$ cat config.mk
export PLATFORM = asap7
export DESIGN_NAME = delay_config_scheduler_flat
export DESIGN_NICKNAME = d
export VERILOG_FILES = /design/src/rtl/delay_config_scheduler_pkg.sv /design/src/rtl/delay_config_scheduler_if.sv /design/src/rtl/delay_config_scheduler_cfg_serial_rx.sv /design/src/rtl/delay_config_scheduler.sv /design/src/flat_wrapper.sv
export SDC_FILE = /design/constraint.sdc
export NUM_CORES = 1
export LEC_CHECK = 0
export BUFFER_PORTS_ARGS = -buffer_cell BUFx2_ASAP7_75t_R
export CAP_MARGIN = 40
export CORE_UTILIZATION = 52
export CORNER = TC
export DETAILED_ROUTE_END_ITERATION = 7
export PLACE_DENSITY = 0.71
export RECOVER_POWER = 100
export SETUP_SLACK_MARGIN = 2.0
export SLEW_MARGIN = 15
export SYNTH_ARGS = -nofsm -noshare
export SYNTH_HDL_FRONTEND = slang
export SYNTH_SLANG_ARGS = --single-unit
$ cat constraint.sdc
# times in ps, capacitances in fF
create_clock -name clk -period 320 [get_ports clk]
set_input_delay 48 -clock clk [delete_from_list [all_inputs] [get_ports clk]]
set_output_delay 48 -clock clk [all_outputs]
set_load 1 [all_outputs]
$ cat src/rtl/delay_config_scheduler_pkg.sv
// Shared beamformer constants and the serial-config receiver state encoding.
package beamformer_pkg;

  localparam int NUMBER_OF_BITS = 16;
  localparam int BUFFER_SIZE    = 8;
  localparam int IDX_W          = $clog2(BUFFER_SIZE);
  localparam int CH_W           = 3;
  localparam int CMD_W          = CH_W + IDX_W;

  typedef enum logic [1:0] {
    RX_IDLE,
    RX_SHIFT,
    RX_FULL,
    RX_OVER
  } rx_state_e;

endpackage

$ cat src/rtl/delay_config_scheduler_if.sv
// Config pins in, active delays and status out, between MCU port and channel buffers.
interface delay_config_scheduler_if #(
  parameter int NUM_CHANNELS = 8,
  parameter int IDX_W        = beamformer_pkg::IDX_W
);
  logic                          cfg_sdata;
  logic                          cfg_shift;
  logic                          cfg_latch;
  logic                          frame_start;
  logic                          err_clear;
  logic [NUM_CHANNELS*IDX_W-1:0] read_index;
  logic                          pending;
  logic                          cfg_error;

  modport master (
    output cfg_sdata, cfg_shift, cfg_latch, frame_start, err_clear,
    input  read_index, pending, cfg_error
  );

  modport slave (
    input  cfg_sdata, cfg_shift, cfg_latch, frame_start, err_clear,
    output read_index, pending, cfg_error
  );
endinterface

$ cat src/rtl/delay_config_scheduler_cfg_serial_rx.sv
// 3-wire command receiver: shift register, saturating bit counter and framing FSM.
module cfg_serial_rx #(
  parameter int NUM_CHANNELS = 8,
  parameter int CH_W         = 3,
  parameter int IDX_W        = 3,
  parameter int CMD_W        = CH_W + IDX_W
) (
  input  logic             clk,
  input  logic             rst_n,
  input  logic             sdata,
  input  logic             shift,
  input  logic             latch,
  output logic             cmd_valid,
  output logic             cmd_error,
  output logic [CH_W-1:0]  cmd_channel,
  output logic [IDX_W-1:0] cmd_delay
);
  import beamformer_pkg::*;

  localparam int CNT_W = $clog2(CMD_W + 2);
  localparam logic [CNT_W-1:0] CNT_SAT  = CNT_W'(CMD_W + 1);
  localparam logic [CNT_W-1:0] CNT_LAST = CNT_W'(CMD_W - 1);
  localparam logic [CH_W:0]    NCH      = (CH_W + 1)'(NUM_CHANNELS);

  rx_state_e        state_q, state_sh, state_d;
  logic [CNT_W-1:0] cnt_q, cnt_sh, cnt_d;
  logic [CMD_W-1:0] sreg_q, sreg_sh;
  logic             ch_ok;

  // The shift is applied first; a same-cycle latch judges the post-shift state.
  always_comb begin
    sreg_sh  = sreg_q;
    cnt_sh   = cnt_q;
    state_sh = state_q;
    if (shift) begin
      sreg_sh = {sreg_q[CMD_W-2:0], sdata};
      if (cnt_q != CNT_SAT) cnt_sh = cnt_q + 1'b1;
      unique case (state_q)
        RX_IDLE:  state_sh = RX_SHIFT;
        RX_SHIFT: state_sh = (cnt_q == CNT_LAST) ? RX_FULL : RX_SHIFT;
        RX_FULL:  state_sh = RX_OVER;
        RX_OVER:  state_sh = RX_OVER;
        default:  state_sh = RX_IDLE;
      endcase
    end
    state_d = latch ? RX_IDLE : state_sh;
    cnt_d   = latch ? '0      : cnt_sh;
  end

  assign cmd_channel = sreg_sh[CMD_W-1:IDX_W];
  assign cmd_delay   = sreg_sh[IDX_W-1:0];
  assign ch_ok       = {1'b0, cmd_channel} < NCH;
  assign cmd_valid   = latch && (state_sh == RX_FULL) && ch_ok;
  assign cmd_error   = latch && !cmd_valid;

  always_ff @(posedge clk or negedge rst_n) begin
    if (!rst_n) begin
      state_q <= RX_IDLE;
      cnt_q   <= '0;
      sreg_q  <= '0;
    end else begin
      state_q <= state_d;
      cnt_q   <= cnt_d;
      sreg_q  <= sreg_sh;
    end
  end

endmodule

$ cat src/rtl/delay_config_scheduler.sv
// Stages per-channel delay commands in shadow registers and applies them all on a frame boundary.
module delay_config_scheduler #(
  parameter int NUM_CHANNELS = 8,
  parameter int BUFFER_SIZE  = beamformer_pkg::BUFFER_SIZE,
  parameter int IDX_W        = $clog2(BUFFER_SIZE),
  parameter int CH_W         = beamformer_pkg::CH_W,
  parameter int CMD_W        = CH_W + IDX_W
) (
  input  logic                     clk,
  input  logic                     rst_n,
  delay_config_scheduler_if.slave  bus
);
  import beamformer_pkg::*;

  logic [NUM_CHANNELS-1:0][IDX_W-1:0] shadow_q, shadow_d;
  logic [NUM_CHANNELS-1:0][IDX_W-1:0] active_q, active_d;
  logic [NUM_CHANNELS-1:0]            dirty_q, dirty_d;
  logic                               pending_q, pending_d;
  logic                               err_q, err_d;
  logic                               apply;
  logic                               cmd_valid, cmd_error;
  logic [CH_W-1:0]                    cmd_channel;
  logic [IDX_W-1:0]                   cmd_delay;

  cfg_serial_rx #(
    .NUM_CHANNELS (NUM_CHANNELS),
    .CH_W         (CH_W),
    .IDX_W        (IDX_W),
    .CMD_W        (CMD_W)
  ) u_rx (
    .clk         (clk),
    .rst_n       (rst_n),
    .sdata       (bus.cfg_sdata),
    .shift       (bus.cfg_shift),
    .latch       (bus.cfg_latch),
    .cmd_valid   (cmd_valid),
    .cmd_error   (cmd_error),
    .cmd_channel (cmd_channel),
    .cmd_delay   (cmd_delay)
  );

  assign apply = bus.frame_start && pending_q;

  // A frame copies the old shadow first; a same-cycle command re-dirties its channel for the next frame.
  always_comb begin
    shadow_d = shadow_q;
    active_d = active_q;
    dirty_d  = dirty_q;
    for (int i = 0; i < NUM_CHANNELS; i++) begin
      if (apply) begin
        if (dirty_q[i]) active_d[i] = shadow_q[i];
        dirty_d[i] = 1'b0;
      end
      if (cmd_valid && (cmd_channel == CH_W'(i))) begin
        shadow_d[i] = cmd_delay;
        dirty_d[i]  = 1'b1;
      end
    end
    pending_d = (pending_q && !bus.frame_start) || cmd_valid;
    err_d     = cmd_error || (err_q && !bus.err_clear);
  end

  always_ff @(posedge clk or negedge rst_n) begin
    if (!rst_n) begin
      shadow_q  <= '0;
      active_q  <= '0;
      dirty_q   <= '0;
      pending_q <= 1'b0;
      err_q     <= 1'b0;
    end else begin
      shadow_q  <= shadow_d;
      active_q  <= active_d;
      dirty_q   <= dirty_d;
      pending_q <= pending_d;
      err_q     <= err_d;
    end
  end

  assign bus.read_index = active_q;
  assign bus.pending    = pending_q;
  assign bus.cfg_error  = err_q;

endmodule

$ cat src/flat_wrapper.sv
// flat-port wrapper written by rule: the top's interface ports become plain ports
module delay_config_scheduler_flat import beamformer_pkg::*;
#(
  parameter int NUM_CHANNELS = 8,
  parameter int BUFFER_SIZE  = beamformer_pkg::BUFFER_SIZE,
  parameter int IDX_W        = $clog2(BUFFER_SIZE),
  parameter int CH_W         = beamformer_pkg::CH_W,
  parameter int CMD_W        = CH_W + IDX_W
)
  (clk, rst_n, bus_cfg_sdata, bus_cfg_shift, bus_cfg_latch, bus_frame_start, bus_err_clear, bus_read_index, bus_pending, bus_cfg_error);
  delay_config_scheduler_if #(.NUM_CHANNELS(NUM_CHANNELS), .IDX_W(IDX_W)) bus_i ();
  input  logic clk;
  input  logic rst_n;
  input wire logic [$bits(bus_i.cfg_sdata)-1:0] bus_cfg_sdata;
  input wire logic [$bits(bus_i.cfg_shift)-1:0] bus_cfg_shift;
  input wire logic [$bits(bus_i.cfg_latch)-1:0] bus_cfg_latch;
  input wire logic [$bits(bus_i.frame_start)-1:0] bus_frame_start;
  input wire logic [$bits(bus_i.err_clear)-1:0] bus_err_clear;
  output wire logic [$bits(bus_i.read_index)-1:0] bus_read_index;
  output wire logic [$bits(bus_i.pending)-1:0] bus_pending;
  output wire logic [$bits(bus_i.cfg_error)-1:0] bus_cfg_error;
  assign bus_i.cfg_sdata = bus_cfg_sdata;
  assign bus_i.cfg_shift = bus_cfg_shift;
  assign bus_i.cfg_latch = bus_cfg_latch;
  assign bus_i.frame_start = bus_frame_start;
  assign bus_i.err_clear = bus_err_clear;
  assign bus_read_index = bus_i.read_index;
  assign bus_pending = bus_i.pending;
  assign bus_cfg_error = bus_i.cfg_error;
  delay_config_scheduler #(.NUM_CHANNELS(NUM_CHANNELS), .BUFFER_SIZE(BUFFER_SIZE), .IDX_W(IDX_W), .CH_W(CH_W), .CMD_W(CMD_W)) u_core (.clk(clk), .rst_n(rst_n), .bus(bus_i));
endmodule
Word level (Yosys, flattened, before mapping)
Index checks and enable logic that the tools add are counted.
{"block": "word_totals", "regBits": 69, "word_cells": 100}
{"block": "classes", "add_sub_neg": 1, "eq_ne": 13, "n_mux": 17, "reduce_logical": 40}
{"cell": "$reduce_bool A2 Y1", "n": 10}
{"cell": "$reduce_and A2 Y1", "n": 9}
{"cell": "$eq A3 B3 Y1 const B", "n": 5}
{"cell": "$logic_and A1 B1 Y1", "n": 13}
{"cell": "$mux W1", "n": 9}
{"cell": "$mux W3", "n": 3}
{"cell": "$eq A2 B2 Y1 const B", "n": 3}
{"cell": "$eq A3 B2 Y1 const B", "n": 2}
{"cell": "$mux W2", "n": 3}
{"cell": "$mux W6", "n": 1}
{"cell": "$pmux W2 S3", "n": 1}
{"cell": "$add A3 B1 Y3 const B", "n": 1}
{"cell": "$eq A3 B1 Y1 const B", "n": 1}
{"cell": "$logic_not A1 Y1", "n": 3}
{"cell": "$logic_not A3 Y1", "n": 1}
{"cell": "$ne A3 B3 Y1 const B", "n": 1}
{"cell": "$eq A2 B1 Y1 const B", "n": 1}
{"cell": "$logic_not A2 Y1", "n": 1}
{"cell": "$logic_or A1 B1 Y1", "n": 2}
{"cell": "$reduce_or A2 Y1", "n": 1}

Logic depth before layout (Yosys ltp)
Gate-level depths: netlist (run 1).
{"block": "depth", "depth_word": 9, "depth_mapped": 7, "ltp_nobuf": 5}

By module
Synthesis (run 1) repeated with hierarchy kept, for this count alone.
{"block": "unflattened", "cells_unflattened": 302, "area_unflattened_um2": 46.918}
{"module": "delay_config_scheduler", "n_inst": 1, "cells_each": 252, "area_each_um2": 39.206, "seq_area_each_um2": 21.987}
{"module": "cfg_serial_rx", "n_inst": 1, "cells_each": 50, "area_each_um2": 7.713, "seq_area_each_um2": 4.170}

Least setup slack after synthesis (run 1)
No wires, ideal clock.
{"block": "synth_path", "kind": "input to register", "startpoint": "input bus_cfg_shift", "endpoint": "register u_core.shadow_q[11] in the netlist's numbering", "setup_time_ps": 27.8, "arrival_time_ps": 234.4, "required_ps": 292.2, "setup_slack_ps": 57.8, "stages": 7, "path_cell_list": "BUFx6f INVx4 OR5x1 OA21x2 BUFx3 OR4x1 OAI21x1"}
{"block": "synth_between", "elab_chain_len": 4, "elab_cells_between_ends": 6}
{"item": "start: declaration", "line_no": "flat_wrapper.sv:15", "source": "input wire logic [$bits(bus_i.cfg_shift)-1:0] bus_cfg_shift;"}
{"item": "$mux W2", "line_no": "delay_config_scheduler_cfg_serial_rx.sv:35", "source": "if (shift) begin"}
{"item": "$eq A2 B2 Y1", "line_no": "delay_config_scheduler_cfg_serial_rx.sv:53", "source": "assign cmd_valid = latch && (state_sh == RX_FULL) && ch_ok;"}
{"item": "$logic_and A1 B1 Y1", "line_no": "delay_config_scheduler_cfg_serial_rx.sv:53"}
{"item": "$logic_and A1 B1 Y1", "line_no": "delay_config_scheduler.sv:54", "source": "if (cmd_valid && (cmd_channel == CH_W'(i))) begin"}
{"item": "end signal: assignment", "line_no": "delay_config_scheduler.sv:71", "source": "shadow_q <= shadow_d;"}
{"item": "end: declaration", "line_no": "delay_config_scheduler.sv:15", "source": "logic [NUM_CHANNELS-1:0][IDX_W-1:0] shadow_q, shadow_d;"}
Several ways; a longest one is shown, not always the timed one.
A chain may end at the register's enable or synchronous reset.

Worst setup path after layout (run 1)
{"block": "layout_path", "startpoint": "register u_core.u_rx.cnt_q[1]", "endpoint": "register u_core.shadow_q[15] in the netlist's numbering"}
{"block": "layout_between", "elab_chain_len": 7}
{"item": "start: declaration", "line_no": "delay_config_scheduler_cfg_serial_rx.sv:26", "source": "logic [CNT_W-1:0] cnt_q, cnt_sh, cnt_d;"}
{"item": "start signal: assignment", "line_no": "delay_config_scheduler_cfg_serial_rx.sv:63", "source": "cnt_q <= cnt_d;"}
{"item": "$eq A3 B3 Y1", "line_no": "delay_config_scheduler_cfg_serial_rx.sv:40", "source": "RX_SHIFT: state_sh = (cnt_q == CNT_LAST) ? RX_FULL : RX_SHIFT;"}
{"item": "$mux W2", "line_no": "delay_config_scheduler_cfg_serial_rx.sv:40"}
{"item": "$pmux W2 S3", "line_no": "delay_config_scheduler_cfg_serial_rx.sv:38", "source": "unique case (state_q)"}
{"item": "$mux W2", "line_no": "delay_config_scheduler_cfg_serial_rx.sv:35"}
{"item": "$eq A2 B2 Y1", "line_no": "delay_config_scheduler_cfg_serial_rx.sv:53"}
{"item": "$logic_and A1 B1 Y1", "line_no": "delay_config_scheduler_cfg_serial_rx.sv:53"}
{"item": "$logic_and A1 B1 Y1", "line_no": "delay_config_scheduler.sv:54"}
No other way between the ends.

==> results.yml, run 1 <==
clock_tree:
  numCtsBuffers: 9
  clock-sinks: 69
  hold_buffers: 2
  post_cts.repair.setup_buffers: 0
  cts_tree: "built"
  clk_pin_slew_ps: 31
  max-clock-path-buffers: 2
  cts_resized: 0
  insertion_delay_ps: 62
  root_buffer: "BUFx2"
  h-tree-depth: 3
worst_setup_path:
  crit_type: "reg2reg"
  crit_required_ps: 364
  startpoint_type: "flop"
  r2r_end: "u_core.shadow_q[15]"
  ff2ff_path_depth: 6
  arrival_ps: 313
  reg2reg_from: "u_core.u_rx.cnt_q[1]"
  ff2ff_setup_slack_ps: 51
  max_stage_delay_ps: 68
  crit_path_end_kind: "flop"
  cp_cell_sequence: "INVx1 -> OR5x1 -> OAI21x1 -> BUFx6f -> AND2x2 -> AO21x1"
  slowest_stage: "DFFASRHQNx1"
  cp_max_fo: 25
final_layout:
  fillers: 461
  nets: 404
  drive_gt1_frac: 0.2175
  syn_to_final_growth_pct: 17.51
  final_core_util: 0.6297
  antennaDiodeCount: 0
sta:
  fin_setup_tns_ps: 0
  drv_slew: 0
  fmax_mhz: 3714
  slew_headroom: 0.4450
  finClkSkew_ps: 5.485
  tightest_slew_ps: 177.6
  rsz0062_at_grt: "false"
  finalSetupViolCount: 0
  hold_ws_ps: 6.491
  period_needed_ps: 269.2
  fin_crit_sh: 0.8414
  hold_viol_final: 0
detailed_routing:
  dr.pass1.iters: 3
  routedWlPerCell_um: 1.553
  antenna_left: 0
  drc: 0
  via_per_inst: 6.103
  vias: 2856
  drt_iter0_markers: 106
  routed_wl_um: 727
global_route:
  grt_max_degree: 43
  grt_overflow: 0
  first_global_vias: 2603
  grt_pass1_wl_um: 1220
  track_usage: 0.07195
pwr:
  ir_drop_mv: 2.369
  p_leak_nw: 35.57
  p_total_mw: 0.4430
  powerDensity_nw_per_um2: 8204
run:
  drv_cap: 0
synth:
  synthTopCellsByArea: "DFFASRHQNx1 57%, AOI21x1 6.9%, OA21x2 4.9%"
  synth_cell_type_count: 26
  ys_ff_latch: 69
  syn_area_um2: 45.96
  yosysSeqAreaShare: 0.5692
  synth.largest_area_cell: "DFFASRHQNx1"
  yosysMostFrequentCell: "DFFASRHQNx1"
  synthArstFlopShare: 1.000
  yosys_most_used_dff: "DFFASRHQNx1"
  synth_top_area_frac: 0.5692
  syn_area_per_cell_um2: 0.1579
  synthTopCellsByCount: "69 x DFFASRHQNx1, 44 x INVx1, 27 x AOI21x1, 25 x NAND2x1"
  yosysWarnings: 1
  synthCells: 291
worst_hold_path:
  hold_path_end: "u_core.u_rx.cnt_q[0]"
  min_from: "bus_cfg_latch"
  hp-class: "in2reg"
  holdPathStages: 2
status:
  status: "completed"
placement:
  dp_hpwl_um: 533.4
  gp_congestion: 0.5283
  numPortBuffers: 32
floorplan:
  rows: 34
  boundaryPins: 33
  initial_core_util: 0.5359
  core_area_um2: 85.76
  dieArea_um2: 130.0
  fp.dieW_um: 11.40
  fp.dieH_um: 11.40
final cells by class:
type                       instances  area [um^2]  share of cell area
clock buffer                      13        1.254             0.02322
timing repair buffer              39        2.931             0.05427
clock inverter                     1      0.07290            0.001350
inverter                          45        2.012             0.03726
multi-input combinational        164        16.58              0.3070
sequential                        69        26.16              0.4843
tap                               68        1.983             0.03672
tie                               69        3.018             0.05589
flip-flops by register name, indices dropped and copies added, names as in the netlist:
| register | count |
|---|---|
| u_core.bus.cfg_error | 1 |
| u_core.bus.read_index | 24 |
| u_core.bus.pending | 1 |
| u_core.u_rx.cnt_q | 3 |
| u_core.u_rx.sreg_q | 6 |
| u_core.dirty_q | 8 |
| u_core.u_rx.state_q | 2 |
| u_core.shadow_q | 24 |
where the power goes:
group	internal (mW)	switching, mW	total (mW)
clock network	0.0636	0.0815	0.145
registers	0.218	0.0101	0.228
logic	0.0279	0.0416	0.0696
critical path: cells and delay by family, from the launching register on:
family          cells  cell delay (ps)
flops               1               68
simple gates        2               88
buf+inv             2               48
compound gates      2               39
through the flow:
| step | cells | area (um^2) | setup WS, ps |
|---|---|---|---|
| floorplan | 359 | 48.93 | 57.76 |
| global placement | 450 | 52.52 | 27.12 |
| detailed placement | 450 | 52.52 | 22.48 |
| CTS | 466 | 53.99 | 50.70 |
| global route | 468 | 54.00 | 39.51 |
| finish | 468 | 54.00 | 50.76 |
how the worst max path moves through the flow:
| stage | start | to | slack, ps |
|---|---|---|---|
| final | u_core.u_rx.cnt_q[1] | u_core.shadow_q[15] | 51 |
| after global routing | u_core.bus.pending | u_core.bus.read_index[4] | 40 |
| after CTS | u_core.bus.pending | u_core.bus.read_index[4] | 51 |
| after detailed placement | bus_cfg_shift | u_core.shadow_q[11] | 22 |
| after global placement | bus_cfg_shift | u_core.shadow_q[10] | 27 |
| after floorplan | bus_cfg_shift | u_core.shadow_q[11] | 58 |
kinds of logic after synthesis:
logic type      after synthesis  synth area share
other cells                   1         0.0009518
buf+inv                      57           0.06789
simple gates                 82            0.1634
compound gates               82            0.1986
flops                        69            0.5692
placed cells by master, fill, tap and decap left out:
master,synthesis,final
DFFASRHQNx1,69,69
TIEHIx1,1,69
BUFx2,8,47
INVx1,44,44
AOI21x1,27,27
NAND2x1,25,26
OA21x2,22,22
AND3x1,22,22
OAI21x1,15,15
NOR2x1,15,15
AO21x1,9,9
OR4x1,6,6
AND2x2,5,5
OA211x2,5,5
OR3x1,3,3
BUFx8,0,3
OAI22x1,2,2
NOR3x1,2,2
INVx4,1,1
OR5x1,1,1
AO221x1,1,1
OR2x2,1,1
AND4x1,1,1
AOI211x1,1,1
INVx3,0,1
BUFx6f,3,1
BUFx3,1,1
layer usage:
metal / GRT usage / part of all wire / wire [um] / vias up
M3: 0.1337 / 0.49 / 356 / 141
M1: - / - / - / 1095
M2: 0.1741 / 0.39 / 285 / 1591
M7: 0 / 0 / 0 / -
M6: 0 / 0 / 0 / 0
M4: 0.02104 / 0.081 / 59 / 29
M5: 0.02767 / 0.036 / 26 / 0
Power figures use the tool's default switching activity.
==> run 2, diff against run 1 <==
ABC_AREA = 1   (was unset)
clock period = 270 ps   (was 320 ps; I/O delays follow)
==> results.yml, run 2 <==
status:
  status: "completed"
floorplan:
  fp.dieW_um: 12.03
  core_area_um2: 97.10
  rows: 36
  dieArea_um2: 144.7
  fp.dieH_um: 12.03
  initial_core_util: 0.5387
  boundaryPins: 33
pwr:
  ir_drop_mv: 3.228
  p_total_mw: 0.5192
  powerDensity_nw_per_um2: 8141
  p_leak_nw: 40.70
clock_tree:
  root_buffer: "BUFx2"
  clk_pin_slew_ps: 37
  numCtsBuffers: 9
  max-clock-path-buffers: 2
  clock-sinks: 69
  cts_tree: "built"
  insertion_delay_ps: 66
  h-tree-depth: 3
detailed_routing:
  highest_layer: "M5"
  wl_m2_um: 314
  wl_m3_um: 417
  drt_iter0_markers: 72
  drc: 0
  routedWlPerCell_um: 1.479
  via_per_inst: 5.689
  dr.pass1.iters: 2
  routed_wl_um: 824
  antenna_left: 0
  vias: 3169
  wl_m4_um: 68
synth:
  synth_cell_type_count: 26
  synthTopCellsByArea: "DFFASRHQNx1 50%, NOR2x1 13%, AOI21x1 5.6%"
  ys_ff_latch: 69
  synthTopCellsByCount: "78 x NOR2x1, 69 x DFFASRHQNx1, 62 x INVx1, 28 x AO21x1, 25 x AOI21x1"
  yosys_most_used_dff: "DFFASRHQNx1"
  yosysMostFrequentCell: "NOR2x1"
  synth.largest_area_cell: "DFFASRHQNx1"
  yosysSeqAreaShare: 0.5000
  syn_area_um2: 52.31
  syn_area_per_cell_um2: 0.1543
  yosysWarnings: 1
  synthCells: 339
  synth_top_area_frac: 0.5000
  synthArstFlopShare: 1.000
worst_setup_path:
  r2r_end: "u_core.shadow_q[3]"
  crit_buf_inv: 3
  ff2ff_setup_slack_ps: 11
  ff2ff_path_depth: 8
  max_stage_delay_ps: 72
  reg2reg_from: "u_core.u_rx.state_q[0]"
  arrival_ps: 305
  cp_max_fo: 5
  slowest_stage: "DFFASRHQNx1"
  cp_top_family: "simple AND/OR/NAND/NOR gates"
  crit_type: "reg2reg"
  crit_path_end_kind: "flop"
  cp_cell_sequence: "INVx1 -> NOR2x1 -> INVx1 -> OAI22x1 -> BUFx6f -> NAND3x2 -> NOR2x1 -> NOR2x2"
  crit_required_ps: 316
  startpoint_type: "flop"
run:
  drv_cap: 0
sta:
  period_needed_ps: 259.0
  fin_crit_sh: 0.9593
  slew_headroom: 0.5255
  fmax_mhz: 3861
  drv_slew: 0
  fin_setup_tns_ps: 0
  hold_ws_ps: 8.098
  finClkSkew_ps: 7.272
  finalSetupViolCount: 0
  hold_viol_final: 0
  tightest_slew_ps: 151.8
  rsz0062_at_grt: "false"
placement:
  numPortBuffers: 32
  dp_hpwl_um: 606.1
  gp_congestion: 0.5286
global_route:
  track_usage: 0.07463
  first_global_vias: 3017
  grt_overflow: 0
  grt_max_degree: 33
  grt_pass1_wl_um: 1410
worst_hold_path:
  hold_path_end: "u_core.bus.cfg_error"
  holdPathStages: 4
  hp-class: "in2reg"
  min_from: "bus_err_clear"
final_layout:
  layout_common_cells: "78 x NOR2x1, 69 x DFFASRHQNx1, 69 x TIEHIx1, 61 x INVx1, 53 x BUFx2"
  final_common_cell: "NOR2x1"
  nets: 487
  fillers: 524
  antennaDiodeCount: 0
  drive_gt1_frac: 0.2412
  syn_to_final_growth_pct: 21.91
run 2: cell type report:
cell class | instances | area [um^2] | share of cell area
clock inverters | 7 | 0.6124 | 0.009602
flip-flops and latches | 69 | 26.16 | 0.4102
clock buffers | 9 | 0.6561 | 0.01029
multi-input cells | 196 | 22.21 | 0.3482
tie cells | 69 | 3.018 | 0.04733
well taps | 72 | 2.100 | 0.03292
inverters | 63 | 2.814 | 0.04412
repair buffers | 72 | 6.211 | 0.09739
run 2: worst max-delay path by stage:
stage                     slack [ps]  cells past startpoint                  to                    from
final                             11                      8  u_core.shadow_q[3]  u_core.u_rx.state_q[0]
after global routing               2                      8  u_core.shadow_q[0]  u_core.u_rx.state_q[0]
after CTS                          3                      2         bus_pending      u_core.bus.pending
after detailed placement         -16                      7  u_core.shadow_q[3]           bus_cfg_shift
after global placement           -14                      7  u_core.shadow_q[3]           bus_cfg_shift
after floorplan                    6                      8  u_core.shadow_q[4]    u_core.u_rx.cnt_q[2]
run 2: metrics by stage:
stage               cells    util  worst slack, ps  instance area [um^2]
floorplan             407       -            6.291                 55.29
global placement      528  0.6308           -13.63                 61.25
detailed placement    528  0.6308           -16.48                 61.25
CTS                   550  0.6499            2.681                 63.10
global route          557  0.6568            2.043                 63.77
finish                557  0.6568            11.00                 63.77
run 2: worst reg2reg max path, stage by stage, from the launching register on:
cell	delay (ps)
DFFASRHQNx1	72
INVx1	23
NOR2x1	19
INVx1	19
OAI22x1	19
BUFx6f	29
NAND3x2	26
NOR2x1	20
NOR2x2	13
run 2: cell families (layout without fill, tap and decap cells):
family / count (synthesis) / in the layout / synth area share
and+or+nand+nor: 124 / 124 / 0.2740
buffers and inverters: 73 / 151 / 0.07720
AOI/OAI and AO/OA: 72 / 72 / 0.1480
DFF: 69 / 69 / 0.5000
other: 1 / 69 / 0.0008361
run 2: timing repair:
action / in CTS / in global routing
hold buffers: 4 / 1
gates resized for setup: 0 / 3
pin swaps: 1 / 2
endpoints found under the setup margin: 1 / 20
hold endpoints to repair: 22 / 2
setup buffers: 2 / 6
run 2: per-layer routing:
| layer | vias up | global-route usage |
|---|---|---|
| M5 | 0 | 0.02637 |
| M6 | 0 | 0 |
| M7 | - | 0 |
| M3 | 156 | 0.1497 |
| M4 | 29 | 0.01819 |
| M1 | 1251 | - |
| M2 | 1733 | 0.1721 |
run 2: power breakdown:
group          leakage [nW]  internal [mW]  switching [mW]
Combinational          28.1         0.0464          0.0782
Clock                  1.33         0.0469           0.118
Sequential             11.3          0.222         0.00752
==> run 3, diff against run 2 <==
PLACE_DENSITY = 0.85   (was 0.71)
clock period = 320 ps   (was 270 ps; I/O delays follow)
==> results.yml, run 3 (synthesis gave the netlist of run 2 again) <==
status:
  status: "complete, but fails checks"
  violations: "hold timing"
worst_setup_path:
  crit_type: "reg2reg"
  arrival_ps: 347
  slowest_stage: "DFFASRHQNx1"
  cp_max_fo: 25
  max_stage_delay_ps: 82
  cp_cell_sequence: "INVx1 -> NAND2x1 -> NOR2x1 -> AOI22x1 -> NOR2x1 -> BUFx2 -> AOI21x1 -> NOR2x2"
  startpoint_type: "flop"
  cp_top_family: "buffers and inverters"
  crit_required_ps: 365
  crit_top_cell: "NOR2x1"
  crit_path_end_kind: "flop"
  crit_buf_inv: 2
pwr:
  p_leak_nw: 36.81
  ir_drop_mv: 2.491
  powerDensity_nw_per_um2: 7478
placement:
  dpl_cell_area_um2: 59.71
  gp_congestion: 0.5167
  dpl.cell_count: 513
  dp_hpwl_um: 605.6
  numPortBuffers: 32
global_route:
  track_usage: 0.07253
  first_global_vias: 3013
  grt_max_degree: 40
  grt_overflow: 0
  grt_pass1_wl_um: 1379
sta:
  finalSetupViolCount: 0
  rsz0062_at_grt: "false"
  drv_slew: 0
  period_needed_ps: 301.6
  fin_crit_sh: 0.9426
  tightest_slew_ps: 175.6
  hold_viol_final: 2
  fin_setup_tns_ps: 0
  fmax_mhz: 3315
  slew_headroom: 0.4514
  hold_ws_ps: -1.401
  finClkSkew_ps: 6.540
final_layout:
  syn_to_final_growth_pct: 16.44
  layout_common_cells: "78 x NOR2x1, 69 x DFFASRHQNx1, 69 x TIEHIx1, 62 x INVx1, 45 x BUFx2"
  final_common_cell: "NOR2x1"
  antennaDiodeCount: 0
  nets: 461
  stdcell_area_um2: 60.92
  layoutNonFillerInstCount: 531
  drive_gt1_frac: 0.1852
detailed_routing:
  drt_iter0_markers: 52
  highest_layer: "M5"
  wl_m2_um: 301
  routedWlPerCell_um: 1.510
  wl_m3_um: 414
  vias: 3049
  wl_m4_um: 60
  routed_wl_um: 802
  dr.pass1.iters: 3
  via_per_inst: 5.742
  antenna_left: 0
  drc: 0
run:
  drv_cap: 0
clock_tree:
  insertion_delay_ps: 65
  cts_tree: "built"
  h-tree-depth: 3
  cts_resized: 0
  max-clock-path-buffers: 2
  clk_pin_slew_ps: 36
  numCtsBuffers: 9
  root_buffer: "BUFx2"
  clock-sinks: 69
floorplan:
  initial_core_util: 0.5387
  boundaryPins: 33
  fp.dieW_um: 12.03
  dieArea_um2: 144.7
  fp.dieH_um: 12.03
  rows: 36
  core_area_um2: 97.10
worst_hold_path:
  hp-class: "in2async"
-- run 3: cell types whose count changed in the layout (fill, tap and decap cells not counted), sizes merged --
| cell | before | now |
|---|---|---|
| BUF | 81 | 59 |
| INV | 70 | 66 |
-- run 3: timing repair --
| item | in CTS | in global routing |
|---|---|---|
| setup buffers | 0 | 0 |
| endpoints found under the hold margin | 1 | 1 |
| hold buffers | 1 | 1 |
-- run 3: metrics by stage --
step / total power, mW / hold slack (ps) / utilization / setup WS (ps)
after global routing: 0.4695 / 0.1888 / 0.6273 / 8.502
final: 0.4556 / -1.401 / 0.6273 / 18.36
after detailed placement: 0.2883 / 57.08 / 0.6149 / 16.26
after floorplan: 0.2690 / 26.84 / - / 56.29
after CTS: 0.4604 / 0.5227 / 0.6335 / 27.94
after global placement: 0.2870 / 56.10 / 0.6149 / 20.87
-- run 3: where the power goes --
part / switching, mW / internal [mW]
registers: 0.00652 / 0.188
logic: 0.0600 / 0.0250
clock network: 0.0916 / 0.0849
total: 0.158 / 0.297
-- run 3: final timing paths --
check,from,end,slack (ps),depth (start not counted)
setup / recovery,u_core.u_rx.cnt_q[2],u_core.shadow_q[5],18,8
hold / removal,rst_n,u_core.shadow_q[4],-1,1
setup reg to reg,u_core.u_rx.cnt_q[2],u_core.shadow_q[5],18,8
hold reg to reg,u_core.dirty_q[5],u_core.dirty_q[5],56,1
max in group asynchronous,rst_n,u_core.shadow_q[22],177,2
min in group clk,bus_err_clear,u_core.bus.cfg_error,18,4
-- run 3: area by class of cell --
class	count	area (um^2)
Clock inverter	3	0.2624
Tap cell	72	2.100
Timing Repair Buffer	46	3.558
Sequential cell	69	26.16
Fill cell	502	36.19
Clock buffer	13	1.473
Tie cell	69	3.018
Multi-Input combinational cell	196	21.55
Inverter	63	2.799
-- run 3: per-layer routing --
metal,global-route usage,vias up
M2,0.1631,1697
M3,0.1484,121
M4,0.01656,30
M7,0,-
M6,0,0
M5,0.02750,0
M1,-,1201
